**config.mk**
```make
export PLATFORM = ihp-sg13g2
export DESIGN_NAME = ssd1306_seq_engine
export DESIGN_NICKNAME = d
export VERILOG_FILES = /design/src/rtl/ssd1306_seq_engine.sv
export SDC_FILE = /design/constraint.sdc
export NUM_CORES = 1
export LEC_CHECK = 0
export BUFFER_PORTS_ARGS = -buffer_cell sg13g2_buf_2
export CORE_MARGIN = 20
export CORE_UTILIZATION = 60
export DETAILED_ROUTE_END_ITERATION = 16
export GPL_TIMING_DRIVEN = 0
export PLACE_DENSITY = 0.82
export SLEW_MARGIN = 10
export SYNTH_ARGS = -nofsm -noshare
export SYNTH_HDL_FRONTEND = slang
export SYNTH_SLANG_ARGS = --single-unit
```
**constraint.sdc**
```tcl
create_clock -name clk_50M -period 2.1 [get_ports clk_50M]
set_clock_uncertainty 0.15 [all_clocks]
set_input_delay 0.105 -clock clk_50M [delete_from_list [all_inputs] [get_ports clk_50M]]
set_output_delay 0.105 -clock clk_50M [all_outputs]
set_load 0.02 [all_outputs]
```
**src/rtl/ssd1306_seq_engine.sv**
```systemverilog
// Microcoded SSD1306 step sequencer: fetches 32-bit steps from a synchronous ROM,
// drives OLED power/reset/DC pins and shifts command/data/stream bytes out over mode-0 SPI.
module ssd1306_seq_engine #(
  parameter int ADDR_W   = 8,
  parameter int CLK_DIV  = 4,
  parameter int TICK_DIV = 50000,
  parameter int DELAY_W  = 24,
  parameter int LOOP_W   = 16
) (
  input  logic              clk_50M,
  input  logic              rst_n,
  input  logic              start,
  output logic              busy,
  output logic              done,
  output logic              error,
  output logic [ADDR_W-1:0] rom_addr,
  input  logic [31:0]       rom_data,
  input  logic [7:0]        s_data,
  input  logic              s_valid,
  output logic              s_ready,
  output logic              oled_sclk,
  output logic              oled_sdin,
  output logic              ss,
  output logic              oled_dc,
  output logic              oled_res,
  output logic              oled_vdd,
  output logic              oled_vbat
);

  // state    | meaning
  // S_IDLE   | waiting for start after reset
  // S_FETCH  | rom_addr presented, step word arrives next cycle
  // S_EXEC   | decode and execute the step word on rom_data
  // S_DELAY  | counting delay ticks
  // S_SHIFT  | one SPI byte in flight (ss low)
  // S_STREAM | waiting for a host byte on s_data/s_valid
  // S_DONE   | program ended (END or illegal opcode), waiting for start
  typedef enum logic [2:0] {
    S_IDLE, S_FETCH, S_EXEC, S_DELAY, S_SHIFT, S_STREAM, S_DONE
  } state_t;

  localparam logic [3:0] OP_END     = 4'h0;
  localparam logic [3:0] OP_PINS    = 4'h1;
  localparam logic [3:0] OP_DELAY   = 4'h2;
  localparam logic [3:0] OP_CMD     = 4'h3;
  localparam logic [3:0] OP_DATA    = 4'h4;
  localparam logic [3:0] OP_LOOP    = 4'h5;
  localparam logic [3:0] OP_ENDLOOP = 4'h6;
  localparam logic [3:0] OP_STREAM  = 4'h7;

  localparam int DIV_W  = $clog2(CLK_DIV + 1);
  localparam int TICK_W = $clog2(TICK_DIV + 1);
  localparam logic [DIV_W-1:0]  DIV_LAST  = DIV_W'(CLK_DIV - 1);
  localparam logic [TICK_W-1:0] TICK_LAST = TICK_W'(TICK_DIV - 1);

  state_t              state;
  logic [DELAY_W-1:0]  dly_cnt;
  logic [TICK_W-1:0]   tick_cnt;
  logic [LOOP_W-1:0]   loop_cnt;
  logic [LOOP_W-1:0]   strm_cnt;
  logic [ADDR_W-1:0]   loop_addr;
  logic [DIV_W-1:0]    div_cnt;
  logic [4:0]          half_cnt;
  logic [7:0]          shreg;
  logic                from_stream;

  logic [3:0]  op;
  logic [27:0] arg;
  logic        unused_arg;

  assign op         = rom_data[31:28];
  assign arg        = rom_data[27:0];
  assign unused_arg = ^arg;

  always_ff @(posedge clk_50M or negedge rst_n) begin
    if (!rst_n) begin
      state       <= S_IDLE;
      busy        <= 1'b0;
      done        <= 1'b0;
      error       <= 1'b0;
      rom_addr    <= '0;
      s_ready     <= 1'b0;
      oled_sclk   <= 1'b0;
      oled_sdin   <= 1'b0;
      ss          <= 1'b1;
      oled_dc     <= 1'b0;
      oled_res    <= 1'b0;
      oled_vdd    <= 1'b1;
      oled_vbat   <= 1'b1;
      dly_cnt     <= '0;
      tick_cnt    <= '0;
      loop_cnt    <= '0;
      strm_cnt    <= '0;
      loop_addr   <= '0;
      div_cnt     <= '0;
      half_cnt    <= '0;
      shreg       <= '0;
      from_stream <= 1'b0;
    end else begin
      case (state)
        S_IDLE, S_DONE: begin
          if (start) begin
            state    <= S_FETCH;
            rom_addr <= '0;
            done     <= 1'b0;
            error    <= 1'b0;
            busy     <= 1'b1;
          end
        end

        S_FETCH: state <= S_EXEC;

        S_EXEC: begin
          case (op)
            OP_END: begin
              state <= S_DONE;
              busy  <= 1'b0;
              done  <= 1'b1;
            end
            OP_PINS: begin
              oled_vdd  <= arg[2];
              oled_vbat <= arg[1];
              oled_res  <= arg[0];
              rom_addr  <= rom_addr + ADDR_W'(1);
              state     <= S_FETCH;
            end
            OP_DELAY: begin
              rom_addr <= rom_addr + ADDR_W'(1);
              if (arg[DELAY_W-1:0] == '0) begin
                state <= S_FETCH;
              end else begin
                dly_cnt  <= arg[DELAY_W-1:0];
                tick_cnt <= TICK_LAST;
                state    <= S_DELAY;
              end
            end
            OP_CMD, OP_DATA: begin
              rom_addr    <= rom_addr + ADDR_W'(1);
              from_stream <= 1'b0;
              ss          <= 1'b0;
              oled_sclk   <= 1'b0;
              oled_dc     <= (op == OP_DATA);
              oled_sdin   <= arg[7];
              shreg       <= {arg[6:0], 1'b0};
              div_cnt     <= DIV_LAST;
              half_cnt    <= '0;
              state       <= S_SHIFT;
            end
            OP_LOOP: begin
              loop_cnt  <= arg[LOOP_W-1:0];
              loop_addr <= rom_addr + ADDR_W'(1);
              rom_addr  <= rom_addr + ADDR_W'(1);
              state     <= S_FETCH;
            end
            OP_ENDLOOP: begin
              if (loop_cnt != '0) begin
                loop_cnt <= loop_cnt - LOOP_W'(1);
                rom_addr <= loop_addr;
              end else begin
                rom_addr <= rom_addr + ADDR_W'(1);
              end
              state <= S_FETCH;
            end
            OP_STREAM: begin
              rom_addr <= rom_addr + ADDR_W'(1);
              strm_cnt <= arg[LOOP_W-1:0];
              if (arg[LOOP_W-1:0] == '0) begin
                state <= S_FETCH;
              end else begin
                s_ready <= 1'b1;
                state   <= S_STREAM;
              end
            end
            default: begin
              error <= 1'b1;
              done  <= 1'b1;
              busy  <= 1'b0;
              state <= S_DONE;
            end
          endcase
        end

        S_DELAY: begin
          if (tick_cnt == '0) begin
            tick_cnt <= TICK_LAST;
            if (dly_cnt == DELAY_W'(1)) state <= S_FETCH;
            else                        dly_cnt <= dly_cnt - DELAY_W'(1);
          end else begin
            tick_cnt <= tick_cnt - TICK_W'(1);
          end
        end

        // 16 SCK half-periods plus one trailing half-period keep ss low 17*CLK_DIV cycles
        S_SHIFT: begin
          if (div_cnt != '0) begin
            div_cnt <= div_cnt - DIV_W'(1);
          end else begin
            div_cnt <= DIV_LAST;
            if (half_cnt == 5'd16) begin
              ss <= 1'b1;
              if (from_stream && strm_cnt != '0) begin
                s_ready <= 1'b1;
                state   <= S_STREAM;
              end else begin
                state <= S_FETCH;
              end
            end else begin
              half_cnt  <= half_cnt + 5'd1;
              oled_sclk <= ~oled_sclk;
              if (oled_sclk) begin
                oled_sdin <= shreg[7];
                shreg     <= {shreg[6:0], 1'b0};
              end
            end
          end
        end

        S_STREAM: begin
          if (s_valid && s_ready) begin
            s_ready     <= 1'b0;
            strm_cnt    <= strm_cnt - LOOP_W'(1);
            from_stream <= 1'b1;
            ss          <= 1'b0;
            oled_sclk   <= 1'b0;
            oled_dc     <= 1'b1;
            oled_sdin   <= s_data[7];
            shreg       <= {s_data[6:0], 1'b0};
            div_cnt     <= DIV_LAST;
            half_cnt    <= '0;
            state       <= S_SHIFT;
          end
        end

        default: state <= S_IDLE;
      endcase
    end
  end

endmodule

```
## After elaboration in Yosys (flattened, before gate mapping)

Cells that the tools add are included.

| operators by class | value |
|---|---|
| add/subtract/negate cells | 7 |
| equality and inequality tests | 34 |
| muxes and demuxes | 76 |
| bitwise logic cells | 1 |
| reduce and logical (&&, ||, !) cells | 37 |

Operators with widths:

| operator | number |
|---|---|
| $mux W16 | 6 |
| $mux W24 | 4 |
| $pmux W16 S2 | 3 |
| $mux W8 | 7 |
| $pmux W24 S2 | 1 |
| $sub A16 B1 Y16 const B | 3 |
| $mux W3 | 11 |
| $logic_not A16 Y1 | 2 |
| $pmux W8 S2 | 2 |
| $reduce_bool A16 Y1 | 2 |
| $ne A2 B2 Y1 const B | 15 |
| $eq A24 B1 Y1 const B | 1 |
| $logic_not A24 Y1 | 1 |
| $pmux W8 S3 | 1 |
| $reduce_and A3 Y1 | 8 |
| $sub A24 B1 Y24 const B | 1 |
| $mux W1 | 23 |
| $mux W5 | 4 |
| $pmux W3 S6 | 1 |
| $eq A4 B3 Y1 const B | 4 |
| $pmux W5 S3 | 1 |
| $reduce_and A5 Y1 | 3 |
| $pmux W1 S3 | 4 |
| $pmux W3 S4 | 1 |
| other kinds (28) | 46 |

| storage, ports and cells | value |
|---|---|
| bits in registers | 119 |
| output and inout port bits | 19 |

## Depth between registers and ports, before layout

| depth | value |
|---|---|
| depth in word-level cells | 6 |
| mapped depth | 10 |

## Worst setup path before layout

OpenSTA, ideal clock, no wires.

| timing | value |
|---|---|
| kind | reg2reg |
| start point | reg tick_cnt[0] |
| end point | reg dly_cnt[0] |
| library setup time | 0.119 ns |
| arrival time | 1.393 ns |
| required time | 1.831 ns |
| path slack | 0.438 ns |
| cell stages (with the launch flop) | 11 |
| path buffers | 4 |
| cell sequence | dfrbpq_1 -> buf_8 -> nor4_2 -> and4_1 -> buf_4 -> nand4_1 -> o21ai_1 -> buf_2 -> buf_8 -> mux2_1 -> a21o_1 |

| between the ends | value |
|---|---|
| longest elaborated chain between the ends | 3 |

RTL lines:

| element | RTL line | source |
|---|---|---|
| start: declaration | 58 | `logic [TICK_W-1:0] tick_cnt;` |
| start signal: assignment | 189 | `tick_cnt <= tick_cnt - TICK_W'(1);` |
| $logic_not A16 Y1 | 184 | `if (tick_cnt == '0) begin` |
| $ne A2 B2 Y1 (no line) | n/a |  |
| $reduce_and A5 Y1 (no line) | n/a |  |
| end signal: assignment | 132 | `dly_cnt <= arg[DELAY_W-1:0];` |
| end signal: assignment | 187 | `else dly_cnt <= dly_cnt - DELAY_W'(1);` |
| end: declaration | 57 | `logic [DELAY_W-1:0] dly_cnt;` |

Every way passes these cells.
A chain may end at the register's enable or synchronous reset.

## Final worst setup path

Ends and elaborated chain as after synthesis.

==> impl_results.md <==
* Metal3 Use GR at 0.172
* Number of filler instances in the final layout at 887
* Start-to-end type of the worst setup path: flip-flop to flip-flop
* Share of Yosys cell area claimed by the top area cell type at 0.440
* Number of non-filler instances in the completed layout at 1139
* Top cells by area in the synthesized netlist: sg13g2_dfrbpq_1 (44%), sg13g2_o21ai_1 (11%), sg13g2_a21oi_1 (5.7%)
* Final nets at 1175
* I/O pins at 63
* Multi-input combinational cell area at 6420 µm²
* Root cell of the clock tree: sg13g2_buf_8
* Largest net degree at the start of global routing at 17
* Worst setup slack after layout at 0.0544 ns
* Post-detailed-placement cell area at 14100 µm²
* Post-synth net total at 953
* Average instance area after synthesis at 14.5 µm²
* Initial core utilization at 0.619
* Cell taking the most area after synthesis: sg13g2_dfrbpq_1
* Shortest period the worst path allows at 2.05 ns
* Initial antenna violation count at 0
* Die height at 188 µm
* Core Box Area at 21200 µm²
* Final worst-path cycle share at 0.974
* Sum of net half-perimeters after detailed placement at 22000 µm
* # H-tree levels at 5
* Number of sinks on the clock net at 118
* Clock slew at reported path FFs at 0.02 ns
* Worst Path Arrival at 2.14 ns
* Post-route antenna net violation count at 0
* Overall power after layout at 6.39 mW
* Post-synth design cell area at 13200 µm²
* Syn Inst Count at 909
* Post-detailed-route DRC marker count at 0
* Status: finished with violations
* Global-route total usage across every layer at 0.115
* Placer Congestion at 0.510
* Register-to-Register Setup Slack at 0.05 ns
* Num CTS Buffers at 49
* Ant diodes at 0
* Synth Warn # at 1
* Slew HR at 0.844
* Placement row count at 38
* Power per standard cell area at 387 nW/µm²
* Number of cells on the worst reg-to-reg path at 12
* Cell count after placement at 1025
* Post-route setup TNS at 0 ns
* Horizontal die dimension at 188 µm
* Lkg Pwr at 433 nW
* Highest-utilization routing layer at the global route stage: Metal2
* Achievable clock frequency at 489 MHz
* Number of max-cap violations at 0
* Fraction of synthesized cell area in xor and xnor cells at 0.00442
* Compound-gate portion of the synthesized area at 0.222
* Number of cells on the worst hold path at 2
* Multiplexer share of the synthesized area at 0.0207
* Capturing element type of the critical path: flip-flop
* Die footprint at 35400 µm²
* First DRT Iteration DRCs at 672
* Total iterations of the first detailed-routing run at 5
* Failing checks: max-fanout violations
* Main combinational cell family by area after synthesis: simple AND/OR/NAND/NOR gates
* Number of max-slew violations in the final report at 0
* Number of max-fanout violations in the final report at 1
* Basic-gate share of the synthesized area counting and, or, nand and nor cells at 0.238
* Endpoints failing hold at 0
* Cell area after layout at 16500 µm²
* Sum of overflow across all layers after global routing at 0
* Worst-Skew Late Latency at 0.37 ns
* Fraction of layout cells with a size suffix above 1 at 0.136
* Area growth from synthesis to layout at 25.3%
* Library cells used by synthesis at 34
* Crit start category: flip-flop
* Tapcell Cnt at 0
* Seq. cell area at 5780 µm²
* Metal4 usage at 0.00264
* Worst Tran Pin Value at 0.390 ns
* Clock tree from TritonCTS: done
* Most common cell after layout, fill and taps aside: sg13g2_o21ai_1
* Via count at 7810
* Metal2 Track Usage GR at 0.302
* Final number of setup-violating endpoints at 0
* Max clock buf depth at 3
* Final Hold Slack at 0.130 ns
* Via density per instance at 6.86
* Port Buffer Count at 52
* Crit Path Max Fanout at 8
* CP Data Required Time at 2.19 ns
* Flop and latch count out of synthesis at 118
* Worst hold path type: flip-flop to flip-flop
* Util after Layout at 0.776
* Via count of the first global-routing pass at 7336
* Sequential share of the synthesized area at 0.440
* VDD IR max at 6030 µV
* Routed wire per std cell at 27.3 µm
* Global-route wire length before repair at 48600 µm
* Total detailed-routing wirelength at 31000 µm
* Commonest cells after routing, fill and taps aside: sg13g2_o21ai_1 (164), sg13g2_buf_1 (121), sg13g2_dfrbpq_1 (118)
* Pre-CTS WS at -0.127 ns
==> synthesized netlist by cell type <==
| master | n |
|---|---|
| sg13g2_nand3_1 | 33 |
| sg13g2_nor3_2 | 3 |
| sg13g2_xor2_1 | 3 |
| sg13g2_nand2b_2 | 1 |
| sg13g2_nor3_1 | 37 |
| sg13g2_nand3b_1 | 12 |
| sg13g2_nand2_1 | 66 |
| sg13g2_nor2_1 | 62 |
| sg13g2_buf_8 | 7 |
| sg13g2_o21ai_1 | 164 |
| sg13g2_mux2_1 | 15 |
| sg13g2_or2_1 | 11 |
| sg13g2_nor4_1 | 17 |
| sg13g2_buf_1 | 55 |
| sg13g2_a21o_1 | 20 |
| sg13g2_and4_1 | 3 |
| sg13g2_a22oi_1 | 36 |
| sg13g2_a221oi_1 | 2 |
| sg13g2_buf_2 | 12 |
| sg13g2_nor2b_1 | 10 |
| sg13g2_or3_1 | 2 |
| sg13g2_or4_1 | 5 |
| sg13g2_dfrbpq_1 | 118 |
| sg13g2_nand4_1 | 18 |
| sg13g2_and2_1 | 36 |
| sg13g2_a21oi_1 | 83 |
| sg13g2_nand2_2 | 2 |
| sg13g2_nor2_2 | 1 |
| sg13g2_inv_1 | 45 |
| sg13g2_and3_1 | 7 |
| sg13g2_nand2b_1 | 14 |
| sg13g2_nor4_2 | 3 |
| sg13g2_xnor2_1 | 1 |
| sg13g2_buf_4 | 5 |
==> sequential cells by signal, summed over array words and instances, names as in the netlist, 3 cells and up <==
signal     count
div_cnt        3
dly_cnt       24
half_cnt       5
loop_addr      8
loop_cnt      16
rom_addr       8
shreg          7
state          3
strm_cnt      16
tick_cnt      16
==> kinds of logic (layout without fill, tap and decap cells) <==
group                  Yosys count  in the layout
AO/OA/AOI/OAI                  305            305
XOR/XNOR                         4              4
buffers and inverters          124            354
flip-flops                     118            118
multiplexers                    15             15
AND/OR/NAND/NOR                343            343
==> per-layer routing <==
metal / vias up / routed length [µm]
Metal1: 3764 / -
Metal2: 3638 / 15700
Metal3: 401 / 13100
Metal4: 7 / 2190
Metal5: - / 64
==> critical path, cell delays in order, from the launching register on <==
cell and delay, ns:
sg13g2_dfrbpq_1 0.18, sg13g2_buf_8 0.08, sg13g2_nor4_2 0.20, sg13g2_and4_1 0.20, sg13g2_buf_4 0.11, sg13g2_nand4_1 0.12
sg13g2_o21ai_1 0.17, sg13g2_buf_2 0.13, sg13g2_buf_8 0.08, sg13g2_buf_2 0.14, sg13g2_buf_8 0.10, sg13g2_buf_2 0.13
sg13g2_a21o_1 0.12
==> what timing repair did <==
item,4_1_cts,5_1_grt
setup endpoints to repair,31,52
cloned,0,0
setup buffers,0,14
gates resized for setup,4,14
hold endpoints to repair,72,0
hold buffers,41,0
pin swaps,1,4
==> layout make-up <==
type / instances / area share
multi-input combinational: 667 / 0.389
sequential: 118 / 0.351
timing repair buffer: 171 / 0.105
clock buffer: 49 / 0.0912
buffer: 79 / 0.0452
inverter: 45 / 0.0149
clock inverter: 10 / 0.00330
==> power breakdown <==
group	internal, mW	switching (mW)
Sequential	2.98	0.0108
Combinational	0.100	0.121
Clock	2.27	0.910
==> final timing paths <==
path	from	to
worst max-delay path	tick_cnt[0]	dly_cnt[0]
worst min-delay path	strm_cnt[7]	strm_cnt[7]
worst max register to register	tick_cnt[0]	dly_cnt[0]
worst min register to register	strm_cnt[7]	strm_cnt[7]
max in group asynchronous	rst_n	dly_cnt[5]
min in group asynchronous	rst_n	strm_cnt[2]
Note: power is estimated with default switching activity, not from simulation.
